### config.mk
export PLATFORM = ihp-sg13g2
export DESIGN_NAME = countdown_tick_ctrl
export DESIGN_NICKNAME = d
export VERILOG_FILES = /design/src/rtl/countdown_tick_ctrl.sv
export SDC_FILE = /design/constraint.sdc
export NUM_CORES = 1
export LEC_CHECK = 0
export BUFFER_PORTS_ARGS = -buffer_cell sg13g2_buf_2
export CAP_MARGIN = 10
export CORE_AREA = 18 18 111 114
export CTS_CLUSTER_DIAMETER = 30
export DETAILED_ROUTE_END_ITERATION = 6
export DIE_AREA = 0 0 129 132
export HOLD_SLACK_MARGIN = 0.06
export SETUP_SLACK_MARGIN = 0.2
export SYNTH_ARGS = -nofsm -noshare
export SYNTH_HDL_FRONTEND = slang
export SYNTH_SLANG_ARGS = --single-unit
export TNS_END_PERCENT = 20
### constraint.sdc
create_clock -name clk -period 1.4 [get_ports clk]
set_input_delay 0.28 -clock clk [delete_from_list [all_inputs] [get_ports clk]]
set_output_delay 0.28 -clock clk [all_outputs]
set_load 0.02 [all_outputs]
### src/rtl/countdown_tick_ctrl.sv
// Countdown sequencer at the root of the digit-timer borrow chain: reloads the
// digits, issues borrow-down ticks, and reports start/pause/expire status.
module countdown_tick_ctrl #(
  parameter int unsigned TICK_DIV    = 50000000,
  parameter int unsigned CNT_W       = 26,
  parameter int unsigned LOAD_CYCLES = 2
) (
  input  logic clk,
  input  logic rst,
  input  logic load,
  input  logic start,
  input  logic pause,
  input  logic digits_done,
  output logic reconfig_out,
  output logic tick_out,
  output logic running,
  output logic paused,
  output logic expired,
  output logic timeout_pulse
);

  localparam int unsigned LC_W = (LOAD_CYCLES > 2) ? $clog2(LOAD_CYCLES) : 1;
  localparam logic [CNT_W-1:0] PRESC_LAST = CNT_W'(TICK_DIV - 1);
  localparam logic [LC_W-1:0]  LOAD_LAST  = LC_W'(LOAD_CYCLES - 1);

  typedef enum logic [2:0] {
    S_IDLE,
    S_LOAD,
    S_RUN,
    S_PAUSED,
    S_EXPIRED
  } state_t;

  state_t            state_q, state_d;
  logic [CNT_W-1:0]  presc_q, presc_d;
  logic [LC_W-1:0]   load_cnt_q, load_cnt_d;
  logic              ign_done_q, ign_done_d;
  logic              reconfig_q, reconfig_d;
  logic              tick_q, tick_d;
  logic              running_q, running_d;
  logic              paused_q, paused_d;
  logic              expired_q, expired_d;
  logic              timeout_q, timeout_d;

  always_comb begin
    state_d    = state_q;
    presc_d    = presc_q;
    load_cnt_d = load_cnt_q;
    ign_done_d = 1'b0;
    reconfig_d = 1'b0;
    tick_d     = 1'b0;
    timeout_d  = 1'b0;

    if (load) begin
      state_d    = S_LOAD;
      load_cnt_d = '0;
      presc_d    = '0;
      reconfig_d = 1'b1;
    end else begin
      case (state_q)
        S_LOAD: begin
          if (load_cnt_q == LOAD_LAST) begin
            state_d = S_IDLE;
            // the digit's done flag is registered, so it is stale for one more cycle
            ign_done_d = 1'b1;
          end else begin
            load_cnt_d = load_cnt_q + 1'b1;
            reconfig_d = 1'b1;
          end
        end
        S_IDLE: begin
          if (start) begin
            if (digits_done && !ign_done_q) begin
              state_d   = S_EXPIRED;
              timeout_d = 1'b1;
            end else begin
              state_d = S_RUN;
              presc_d = '0;
            end
          end
        end
        S_RUN: begin
          if (digits_done) begin
            state_d   = S_EXPIRED;
            timeout_d = 1'b1;
          end else if (pause) begin
            state_d = S_PAUSED;
          end else if (presc_q == PRESC_LAST) begin
            presc_d = '0;
            tick_d  = 1'b1;
          end else begin
            presc_d = presc_q + 1'b1;
          end
        end
        S_PAUSED: begin
          if (digits_done) begin
            state_d   = S_EXPIRED;
            timeout_d = 1'b1;
          end else if (!pause) begin
            state_d = S_RUN;
          end
        end
        S_EXPIRED: begin
          state_d = S_EXPIRED;
        end
        default: begin
          state_d = S_IDLE;
        end
      endcase
    end

    running_d = (state_d == S_RUN);
    paused_d  = (state_d == S_PAUSED);
    expired_d = (state_d == S_EXPIRED);
  end

  always_ff @(posedge clk) begin
    if (!rst) begin
      state_q    <= S_IDLE;
      presc_q    <= '0;
      load_cnt_q <= '0;
      ign_done_q <= 1'b0;
      reconfig_q <= 1'b0;
      tick_q     <= 1'b0;
      running_q  <= 1'b0;
      paused_q   <= 1'b0;
      expired_q  <= 1'b0;
      timeout_q  <= 1'b0;
    end else begin
      state_q    <= state_d;
      presc_q    <= presc_d;
      load_cnt_q <= load_cnt_d;
      ign_done_q <= ign_done_d;
      reconfig_q <= reconfig_d;
      tick_q     <= tick_d;
      running_q  <= running_d;
      paused_q   <= paused_d;
      expired_q  <= expired_d;
      timeout_q  <= timeout_d;
    end
  end

  assign reconfig_out  = reconfig_q;
  assign tick_out      = tick_q;
  assign running       = running_q;
  assign paused        = paused_q;
  assign expired       = expired_q;
  assign timeout_pulse = timeout_q;

endmodule
Word level (Yosys, flattened, before mapping). Cells that the tools add are included.

Add/sub/neg operators: 2. Equality and inequality tests: 12. Muxes and demuxes: 25. Bitwise logic cells: 3. Reductions and logical operators: 9.

Operator list (count): 26-bit 2-to-1 mux (5); 26-bit one-hot mux with 2 select lines (1); 26-bit by 1-bit adder with 26-bit output (second input constant) (1); 26-bit equality test (second input constant) (1); 3-bit 2-to-1 mux (8); 3-bit one-hot mux with 5 select lines (1); 3-bit by 2-bit equality test with 1-bit output (second input constant) (4); 1-bit 2-to-1 mux (9); 2-bit inequality test (second input constant) (4); 3-bit equality test (second input constant) (2); 5-bit AND reduction (1); 5-bit OR reduction (1); 2-bit OR reduction (2); 3-bit by 1-bit equality test with 1-bit output (second input constant) (1); 3-bit zero test (1); 1-bit inverter (3); 3-bit OR reduction (1); 1-bit one-hot mux with 2 select lines (1); 2-bit nonzero test (1); 1-bit adder (second input constant) (1); 1-bit logical AND (1); 1-bit zero test (1).

Register bits after elaboration: 37. Input port bits: 6. Word-level logic and storage cells: 61.

Depth between registers and ports, before layout. Gate-level depths: netlist of the first run.

Depth in word-level cells: 7. Mapped depth: 8. Depth with buffers taken out: 5.

Least setup slack after synthesis of the first run. No wires, ideal clock.

Path kind: register to register. Start: register presc_q[8]. End: register presc_q[23]. Arrival: 1.096 ns. Required time: 1.272 ns. Path slack: 0.177 ns. Cell stages (with the launch flop): 7. Buffers on the path: 1. Period minus slack after synthesis: 1.223 ns. Path through: dfrbpq_1 nand4_1 nor4_2 buf_8 nand4_1 xor2_1 o21ai_1.

Word-level cells in the longest chain between the ends: 5.

RTL lines: start, declared (line 35) `logic [CNT_W-1:0] presc_q, presc_d;`; start signal, assigned (line 131) `presc_q <= presc_d;`; 26-bit by 1-bit adder with 26-bit output or 26-bit equality test (tied branches) (line 92, 88); 26-bit 2-to-1 mux * (line 88) `end else if (presc_q == PRESC_LAST) begin`; 26-bit 2-to-1 mux * (line 86) `end else if (pause) begin`; 26-bit 2-to-1 mux * (line 83) `if (digits_done) begin`; 26-bit one-hot mux with 2 select lines * (line 60) `case (state_q)`.

Mark *: on every way between the ends. The rest lies on a longest branch, timed or not. The select of a mux whose other input is x is not followed. A chain may end at the register's enable or synchronous reset.

Worst setup path after layout of the first run.
Start: register presc_q[9]. End: register presc_q[15].

Same word-level chain as after synthesis.

==> flow_summary_export.csv, run 1 <==
group,metric,value,unit
worst_setup_path,reg2reg_from,"presc_q[9]$_SDFFE_PP0P_",
floorplanning,core-area,0.008754,mm2
route,drc,0,
final_layout,register_area,0.001780,mm2
sta,fmax,778.2,MHz
route,via_per_inst,5.817,
power_and_ir_drop,total_power,1.985,mW
sta,setup_viol,0,
sta,whs,0.2332,ns
grt,grt_pass1_wl,10630,um
floorplanning,die_w,129,um
grt,antenna_found_initial,0,
sta,drv_fanout,0,
worst_hold_path,hold_path_class,"primary input to flop",
clock_network,cts_made_buffers,9,
final_layout,multi_input_comb_area,0.001764,mm2
floorplanning,taps,0,
worst_hold_path,hp-start,"rst",
final_layout,final_cell_area,0.004572,mm2
place,dpl_cell_area,0.004206,mm2
final_layout,drive_above_1_share,14.11,%
route,route.vias.total,1937,
worst_setup_path,crit_path_start_kind,"flop",
route,antenna_left,0,
worst_setup_path,slowest_stage,"nor4_2",
synth,yosys.area.top_type,"dfrbpq_1",
route,firstDrtPassIters,4,
route,drt_iter0_drc,110,
sta,min_period,1.285,ns
floorplanning,start_util,42.82,%
synth,seq_area_frac_synth,47.05,%
clock_network,cts.sinks,36,
sta,drv_slew,0,
floorplanning,die_h,132,um
power_and_ir_drop,cellPowerDensity,434.2,mW/mm2
sta,fin_tns_setup,0,ns
grt,grt_pass1_vias,1829,
power_and_ir_drop,p_leak,270.5,nW
grt,grt_overflow,0,
clock_network,htreeDepth,3,
synth,syn_area,0.003749,mm2
grt,grtUsageTotal,5.604,%
place,gp_congestion,0.4728,
synth,synthFlopType,"dfrbpq_1",
worst_setup_path,end_kind,"flop",
sta,layout_setup_ws,0.1151,ns
final_layout,fin_nets,337,
worst_setup_path,crit_fanout,5,
place,hpwl,4664,um
final_layout,antenna_cells,0,
final_layout,final_cells,333,
worst_setup_path,cpPeakStageDelay,0.22,ns
sta,maxSlewHeadroom,91.41,%
worst_setup_path,worstPathCellList,"nand4_1 > buf_2 > buf_1 > nor4_2 > nand3_1 > or3_1 > a221oi_1",
outcome,status,"completed",
final_layout,final_cell_mix,"42 x buf_1, 36 x tiehi, 27 x dfrbpq_1",
final_layout,final_common_cell,"buf_1",
power_and_ir_drop,ir_drop,3.126,mV
clock_network,cts-root-buf,"buf_4",
sta,worst_pin_slew,0.2154,ns
clock_network,cts_buffer_depth,2,
worst_setup_path,cp.arrival,1.38,ns
worst_setup_path,crit_type,"flop to flop",
worst_hold_path,min_path_cells,2,
final_layout,area_growth,21.97,%
floorplanning,rows,25,
clock_network,hold_buffers,0,
sta,post-route-period-util,91.78,%
place,dp_cells,299,
synth,syn_inst,233,
worst_setup_path,r2r_cells,7,
floorplanning,design.die.area,0.01703,mm2
clock_network,cts_tree,"built",
synth,ys_seq_elements,36,
synth,synth_cell_types,31,
final_layout,post-route-util,52.23,%
floorplanning,io_pins,12,
synth,avgSynthCellArea,16.09,um2
clock_network,insertion_delay,0.23,ns
sta,clock-skew-final,0.004969,ns
sta,rsz0062_at_grt,"true",
clock_network,clk_pin_slew,0.04,ns
grt,grt_start_max_net_pins,9,
place,place_ws,-0.003621,ns
route,post_drt_wl_per_cell,19.80,um
route,wl,6594,um
worst_setup_path,startpoint,"presc_q[9]$_SDFFE_PP0P_",
synth,yosysTopAreaCellShare,47.05,%
place,io_buffers,11,
worst_setup_path,crit_required,1.49,ns
synth,ys_warn_count,1,
flow_run,maxCapViolCount,0,
final_layout,fill_cells,537,
synth,netlist_top_cells_area,"dfrbpq_1 47%, nand3_1 5.3%, nand4_1 5.2%",
sta,hold_viol_final,0,
synthesized netlist by cell type, types with 2 or more instances:
master    count
nor2b_1       5
and2_1       13
a221oi_1      5
nor3_1        8
mux2_1        6
a22oi_1       3
nand2b_1      2
nand3b_1      5
buf_8         3
or2_1         2
nor4_1        3
dfrbpq_1     36
a21oi_1      15
nor4_2        2
nand2_1      10
or3_1         7
buf_1         8
inv_1        15
nand4_1      18
a21o_1        2
and3_1        3
and4_1        6
o21ai_1      13
nand3_1      22
nor2_1       14
buf_2         2
kinds of logic (layout without fill, tap and decap cells):
| family | Yosys count | in the layout | synth area share, % |
|---|---|---|---|
| flip-flops | 36 | 36 | 47.05 |
| other | 1 | 36 | 0.1936 |
| multiplexers | 6 | 6 | 2.904 |
| AND/OR/NAND/NOR | 122 | 122 | 32.72 |
| XOR/XNOR | 1 | 1 | 0.3872 |
| buffers and inverters | 28 | 93 | 6.099 |
| AO/OA/AOI/OAI | 39 | 39 | 10.65 |
flip-flops by register name, summed over array words and instances (netlist names):
signal,cells
running,1
paused,1
presc_q,26
timeout_pulse,1
reconfig_out,1
expired,1
ign_done_q,1
state_q,2
tick_out,1
load_cnt_q,1
power by group:
group          internal (mW)  switching [mW]
clock network          0.244           0.242
registers               1.40         0.00568
logic                 0.0283          0.0607
area by class of cell:
| class | count | area share (%) |
|---|---|---|
| clock inverter | 4 | 0.4762 |
| sequential | 36 | 38.93 |
| clock buffer | 9 | 2.857 |
| tie | 36 | 5.714 |
| inverter | 15 | 1.786 |
| multi-input combinational | 168 | 38.57 |
| timing repair buffer | 65 | 11.67 |
path summary, 6_finish.rpt:
kind | end | slack [ns]
setup / recovery | presc_q[15]$_SDFFE_PP0P_ | 0.12
hold / removal | state_q[0]$_SDFF_PN0_ | 0.23
setup reg to reg | presc_q[15]$_SDFFE_PP0P_ | 0.12
hold reg to reg | ign_done_q$_SDFF_PP0_ | 0.30
critical path, delay by kind of cell (launching register included):
family	cells	cell delay (ns)
simple gates	4	0.62
buf+inv	2	0.20
flops	1	0.21
compound gates	1	0.12
layer usage:
layer   routed length (um)  GRT usage [%]  share of wire (%)  up-vias
Metal4                 190              0                2.9        0
Metal3                2767          8.335                 42       41
Metal2                3636          14.71                 55      858
Metal5                   0              0                  0        -
Metal1                   -              -                  -     1038
what timing repair did:
| item | in CTS | in global routing |
|---|---|---|
| gates resized for setup | 14 | 4 |
| pin swaps | 10 | 7 |
| setup endpoints to repair | 20 | 22 |
| setup buffers | 16 | 5 |
No activity file was read; power rests on OpenSTA's default activity.
==> run 2: changes to the inputs <==
--- a/config.mk
+++ b/config.mk
@@ -7,10 +7,10 @@
 export LEC_CHECK = 0
 export BUFFER_PORTS_ARGS = -buffer_cell sg13g2_buf_2
 export CAP_MARGIN = 10
-export CORE_AREA = 18 18 111 114
+export CORE_AREA = 18 18 122 125
 export CTS_CLUSTER_DIAMETER = 30
 export DETAILED_ROUTE_END_ITERATION = 6
-export DIE_AREA = 0 0 129 132
+export DIE_AREA = 0 0 140 143
 export HOLD_SLACK_MARGIN = 0.06
 export SETUP_SLACK_MARGIN = 0.2
 export SYNTH_ARGS = -nofsm -noshare
==> constraint.sdc (replaced) <==
create_clock -name clk -period 1.1 [get_ports clk]
set_input_delay 0.22 -clock clk [delete_from_list [all_inputs] [get_ports clk]]
set_output_delay 0.22 -clock clk [all_outputs]
set_load 0.02 [all_outputs]
==> run 2 against run 1 <==
The flow now finishes with violations (setup timing). Combinational power rose by 65%. Critical path depth did not move. Wire length rose by 3.8%. Worst hold slack got worse by 0.041 ns. Power rose by 31%. Global-route usage fell by 0.56 points. Clock skew rose by 0.0027 ns. Via count rose by 0.98%. Fmax rose by 9.2%. Register-to-register slack got worse by 0.19 ns.
==> flow_summary_export.csv, run 2 (synthesis gave the netlist of run 1 again) <==
group,metric,value,unit
clock_network,hold_buffers,0,
worst_setup_path,crit_type,"flop to flop",
sta,fin_tns_setup,-0.5268,ns
final_layout,area_growth,30.69,%
route,drc,0,
power_and_ir_drop,total_power,2.606,mW
worst_setup_path,end_kind,"flop",
route,via_per_inst,5.510,
floorplanning,core-area,0.01097,mm2
clock_network,cts-root-buf,"buf_4",
sta,worst_pin_slew,0.1752,ns
place,place_ws,-0.07897,ns
route,routed-wl-metal4,220,um
floorplanning,die_h,143,um
sta,hold_viol_final,0,
worst_setup_path,startpoint,"presc_q[0]$_SDFFE_PP0P_",
worst_setup_path,crit_required,1.21,ns
sta,min_period,1.177,ns
grt,grt_start_max_net_pins,9,
route,route.vias.total,1956,
final_layout,largest_reg_flops,26,
clock_network,cts_made_buffers,9,
final_layout,post-route-util,44.64,%
floorplanning,start_util,34.16,%
clock_network,htreeDepth,3,
clock_network,clk_pin_slew,0.04,ns
worst_setup_path,reg2reg_slack,-0.08,ns
final_layout,final_common_cell,"buf_1",
grt,grt_pass1_wl,11170,um
route,antenna_left,0,
route,top_layer_used,"Metal4",
final_layout,fill_cells,682,
outcome,violations,"setup timing",
sta,rsz0062_at_grt,"true",
sta,maxSlewHeadroom,93.01,%
route,post_drt_wl_per_cell,19.28,um
place,io_buffers,11,
worst_setup_path,cp.arrival,1.29,ns
worst_setup_path,crit_path_end,"presc_q[20]$_SDFFE_PP0P_",
flow_run,maxCapViolCount,0,
sta,drv_slew,0,
sta,drv_fanout,0,
final_layout,register_area,0.001776,mm2
final_layout,fin_nets,356,
sta,fmax,849.6,MHz
grt,grt_overflow,0,
clock_network,insertion_delay,0.23,ns
place,hpwl,5049,um
sta,clock-skew-final,0.007716,ns
outcome,status,"complete, but fails checks",
power_and_ir_drop,p_leak,397.2,nW
grt,grtUsageTotal,5.043,%
sta,layout_setup_ws,-0.07702,ns
place,gp_congestion,0.4742,
final_layout,drive_above_1_share,20.00,%
power_and_ir_drop,ir_drop,3.773,mV
floorplanning,rows,28,
grt,grt_pass1_vias,2036,
floorplanning,taps,0,
worst_setup_path,crit_fanout,7,
clock_network,cts.sinks,36,
route,wl,6846,um
final_layout,reg_top3,"presc_q: 26 flops, state_q: 2 flops",
worst_setup_path,r2r_cells,7,
route,drt_iter0_drc,77,
clock_network,cts_tree,"built",
final_layout,largest-register,"presc_q",
route,routedLengthmetal2,3598,um
route,firstDrtPassIters,4,
sta,whs,0.1920,ns
final_layout,final_cell_mix,"49 x buf_1, 36 x tiehi, 29 x dfrbpq_1",
sta,post-route-period-util,107.0,%
grt,antenna_found_initial,0,
worst_hold_path,hold_path_class,"primary input to flop",
power_and_ir_drop,cellPowerDensity,532.0,mW/mm2
worst_setup_path,reg2reg_from,"presc_q[0]$_SDFFE_PP0P_",
worst_setup_path,reg2reg_to,"presc_q[20]$_SDFFE_PP0P_",
floorplanning,die_w,140,um
final_layout,antenna_cells,0,
floorplanning,io_pins,12,
worst_setup_path,crit_path_start_kind,"flop",
route,metal3_length,3027,um
sta,setup_viol,14,
final_layout,multi_input_comb_area,0.001820,mm2
clock_network,cts_buffer_depth,2,
floorplanning,design.die.area,0.02002,mm2
-- run 2: changes by cell type in the layout (fill, tap and decap cells not counted), moves of 3 or more --
cell    previous run  this run
buf_8              1         5
buf_1             42        49
buf_4             10        15
nor3_2             0         3
buf_2             21        27
nor3_1             8         5
-- run 2: metal layers --
layer,vias to the layer above,track usage [%]
Metal5,-,0
Metal4,0,0
Metal2,835,12.34
Metal1,1081,-
Metal3,40,8.357
-- run 2: through the flow --
step / area, um2 / std cells
floorplan: 4021 / 268
global placement: 4596 / 336
detailed placement: 4596 / 336
CTS: 4859 / 355
global route: 4899 / 355
finish: 4899 / 355
-- run 2: layout make-up --
| type | instances | area share (%) |
|---|---|---|
| timing repair buffer | 84 | 16.00 |
| clock buffer | 12 | 3.111 |
| inverter | 15 | 1.704 |
| tie | 36 | 5.333 |
| multi-input combinational | 168 | 37.15 |
| sequential | 36 | 36.26 |
| clock inverter | 4 | 0.4444 |
-- run 2: repair_timing --
action | 4_1_cts | 5_1_grt
setup endpoints to repair | 31 | 32
pin swaps | 13 | 17
resized for setup | 14 | 8
setup buffers | 3 | 0
-- run 2: how the worst min path moves through the flow --
stage / slack, ns / end / from / cells past startpoint
floorplan: 0.27 / ign_done_q$_SDFF_PP0_ / load_cnt_q$_SDFFE_PP0P_ / 1
global placement: 0.28 / ign_done_q$_SDFF_PP0_ / load_cnt_q$_SDFFE_PP0P_ / 1
detailed placement: 0.29 / ign_done_q$_SDFF_PP0_ / load_cnt_q$_SDFFE_PP0P_ / 1
CTS: 0.18 / reconfig_out$_SDFF_PN0_ / load / 3
global route: 0.18 / reconfig_out$_SDFF_PN0_ / load / 3
finish: 0.19 / reconfig_out$_SDFF_PN0_ / load / 3
-- run 2: worst max-delay path, cell delays in order (launching register included) --
cell and delay [ns]:
dfrbpq_2 0.19, nand4_1 0.11, buf_4 0.12, nor4_2 0.15, buf_2 0.15, nand4_1 0.15
or3_1 0.16, nand3_1 0.04
-- run 2: where the power goes --
group	total (mW)	switching (mW)	internal, mW
registers	1.79	0.00593	1.79
logic	0.147	0.0866	0.0605
clock network	0.667	0.325	0.341
total	2.61	0.418	2.19
==> run 3: changes to the inputs <==
--- a/config.mk
+++ b/config.mk
@@ -8,6 +8,7 @@
 export BUFFER_PORTS_ARGS = -buffer_cell sg13g2_buf_2
 export CAP_MARGIN = 10
 export CORE_AREA = 18 18 122 125
+export CTS_BUF_LIST = sg13g2_buf_2
 export CTS_CLUSTER_DIAMETER = 30
 export DETAILED_ROUTE_END_ITERATION = 6
 export DIE_AREA = 0 0 140 143
==> run 3 against run 2 <==
The flow still finishes with violations (setup timing). Fmax decreased by 0.29%. Flip-flop and latch count unchanged. Cell area fell by 0.74%. Power decreased by 5.1%. Setup slack got worse by 0.0035 ns. Count of clock-buffer cells in the layout did not move. Via count fell by 0.77%. Critical path type unchanged. Critical endpoint is now presc_q[23]$_SDFFE_PP0P_. Highest routed layer unchanged.
==> flow_summary_export.csv, run 3 (synthesis gave the netlist of run 1 again) <==
group,metric,value,unit
outcome,status,"complete, but fails checks",
outcome,violations,"setup timing",
floorplanning,core-area,0.01097,mm2
final_layout,reg_top3,"presc_q: 26 flops, state_q: 2 flops",
floorplanning,start_util,34.16,%
clock_network,hold_buffers,0,
place,io_buffers,11,
worst_setup_path,end_kind,"flop",
place,place_ws,-0.07897,ns
route,route.vias.total,1941,
sta,min_period,1.180,ns
worst_setup_path,slowest_stage,"dfrbpq_1",
clock_network,cts.sinks,36,
sta,setup_viol,14,
route,drt_iter0_drc,81,
final_layout,final_cell_mix,"44 x buf_1, 38 x buf_2, 36 x tiehi",
worst_setup_path,critPathMostFrequentCell,"nand4_1",
grt,antenna_found_initial,0,
sta,fmax,847.1,MHz
power_and_ir_drop,cellPowerDensity,508.9,mW/mm2
floorplanning,design.die.area,0.02002,mm2
sta,maxSlewHeadroom,92.23,%
final_layout,largest_reg_flops,26,
power_and_ir_drop,p_switching,0.4127,mW
worst_setup_path,reg2reg_from,"presc_q[2]$_SDFFE_PP0P_",
clock_network,insertion_delay,0.27,ns
sta,drv_slew,0,
final_layout,antenna_cells,0,
worst_setup_path,worstPathCellList,"nand4_1 > buf_4 > nor4_2 > buf_2 > nand4_1 > xor2_1 > o21ai_1",
clock_network,cts_buffer_depth,2,
sta,clock-skew-final,0.01611,ns
sta,whs,0.1550,ns
route,post_drt_wl_per_cell,19.16,um
route,drc,0,
route,metal3_length,3010,um
clock_network,cts_made_buffers,9,
route,routed-wl-metal4,149,um
power_and_ir_drop,power_frac_seq,72.0,%
final_layout,area_growth,29.72,%
route,firstDrtPassIters,4,
final_layout,final_common_cell,"buf_1",
final_layout,post-route-util,44.31,%
power_and_ir_drop,combPwrFrac,5.9,%
clock_network,clk_pin_slew,0.07,ns
floorplanning,taps,0,
grt,grt_overflow,0,
worst_setup_path,startpoint,"presc_q[2]$_SDFFE_PP0P_",
grt,grt_start_max_net_pins,9,
clock_network,cts_tree,"built",
sta,hold_viol_final,0,
power_and_ir_drop,pwr-share-clk,22.0,%
grt,grt_pass1_vias,2026,
worst_setup_path,crit_family,"simple AND/OR/NAND/NOR gates",
place,dpl_cell_area,0.004596,mm2
final_layout,drive_above_1_share,20.90,%
worst_hold_path,hp-start,"load",
final_layout,fin_nets,355,
route,antenna_left,0,
worst_setup_path,crit_path_start_kind,"flop",
worst_hold_path,hold_path_class,"primary input to flop",
flow_run,maxCapViolCount,0,
power_and_ir_drop,sw_frac_of_total,16.68,%
sta,worst_pin_slew,0.1948,ns
worst_setup_path,cpPeakStageDelay,0.20,ns
route,routedLengthmetal2,3621,um
final_layout,final_cell_area,0.004863,mm2
clock_network,htreeDepth,3,
sta,post-route-period-util,107.3,%
final_layout,largest-register,"presc_q",
worst_setup_path,crit_type,"flop to flop",
worst_setup_path,worstPathBufferInverterCount,2,
sta,drv_fanout,0,
place,gp_congestion,0.4742,
worst_setup_path,cp.arrival,1.32,ns
floorplanning,die_w,140,um
floorplanning,io_pins,12,
floorplanning,die_h,143,um
grt,grt_pass1_wl,11070,um
worst_setup_path,crit_fanout,7,
clock_network,cts-root-buf,"buf_2",
power_and_ir_drop,ir_drop,5.995,mV
place,hpwl,5049,um
route,via_per_inst,5.483,
worst_setup_path,crit_required,1.24,ns
grt,grtUsageTotal,5.007,%
floorplanning,rows,28,
power_and_ir_drop,intPower,2.061,mW
sta,layout_setup_ws,-0.08049,ns
route,wl,6781,um
final_layout,fill_cells,691,
sta,rsz0062_at_grt,"true",
power_and_ir_drop,p_leak,398.7,nW
run 3: power groups by stage:
| stage | sequential [mW] | combinational, mW | clock, mW |
|---|---|---|---|
| 6_report | 1.78 | 0.147 | 0.545 |
| 5_1_grt | 1.78 | 0.166 | 0.629 |
| 4_1_cts | 1.78 | 0.143 | 0.570 |
| 3_5_place_dp | 1.81 | 0.135 | 0 |
| 3_3_place_gp | 1.81 | 0.132 | 0 |
| 2_1_floorplan | 1.82 | 0.0700 | 0 |
run 3: through the flow:
stage	instances	TNS, ns	power (mW)
after floorplan	268	-0.3882	1.888
after global placement	336	-0.6755	1.947
after detailed placement	336	-0.9589	1.950
after CTS	354	-0.7229	2.494
after global routing	354	-2.557	2.572
final	354	-0.6002	2.474
run 3: timing repair:
item                       in CTS  in global routing
setup buffers                   2                  0
pin swaps                       9                  8
setup endpoints to repair      31                 31
resized for setup              16                  8
run 3: cell type report:
cell class              instances  area (um2)  share of cell area (%)
multi-input cells             168        1798                   36.98
flip-flops and latches         36        1778                   36.57
repair buffers                 83       811.0                   16.68
tie cells                      36       261.3                   5.373
clock buffers                  12       108.9                   2.239
inverters                      15       83.46                   1.716
clock inverters                 4       21.77                  0.4478
run 3: path summary, 6_finish.rpt:
path,end,slack [ns],cells after the start
worst min-delay path,reconfig_out$_SDFF_PN0_,0.16,3
worst min register to register,ign_done_q$_SDFF_PP0_,0.30,1
worst max register to register,presc_q[23]$_SDFFE_PP0P_,-0.08,7
worst max-delay path,presc_q[23]$_SDFFE_PP0P_,-0.08,7
run 3: worst register-to-register path: cells and delay by family (launching register included):
kind / cells / stage delay (ns)
simple gates: 3 / 0.40
buf+inv: 2 / 0.26
flops: 1 / 0.20
xor+xnor: 1 / 0.13
compound gates: 1 / 0.09
run 3: routing by layer:
layer   up-vias  part of all wire [%]  track usage, %
Metal1     1076                     -               -
Metal2      835                    53           12.58
Metal3       30                    44           8.057
Metal4        0                   2.2               0
Metal5        -                     0               0
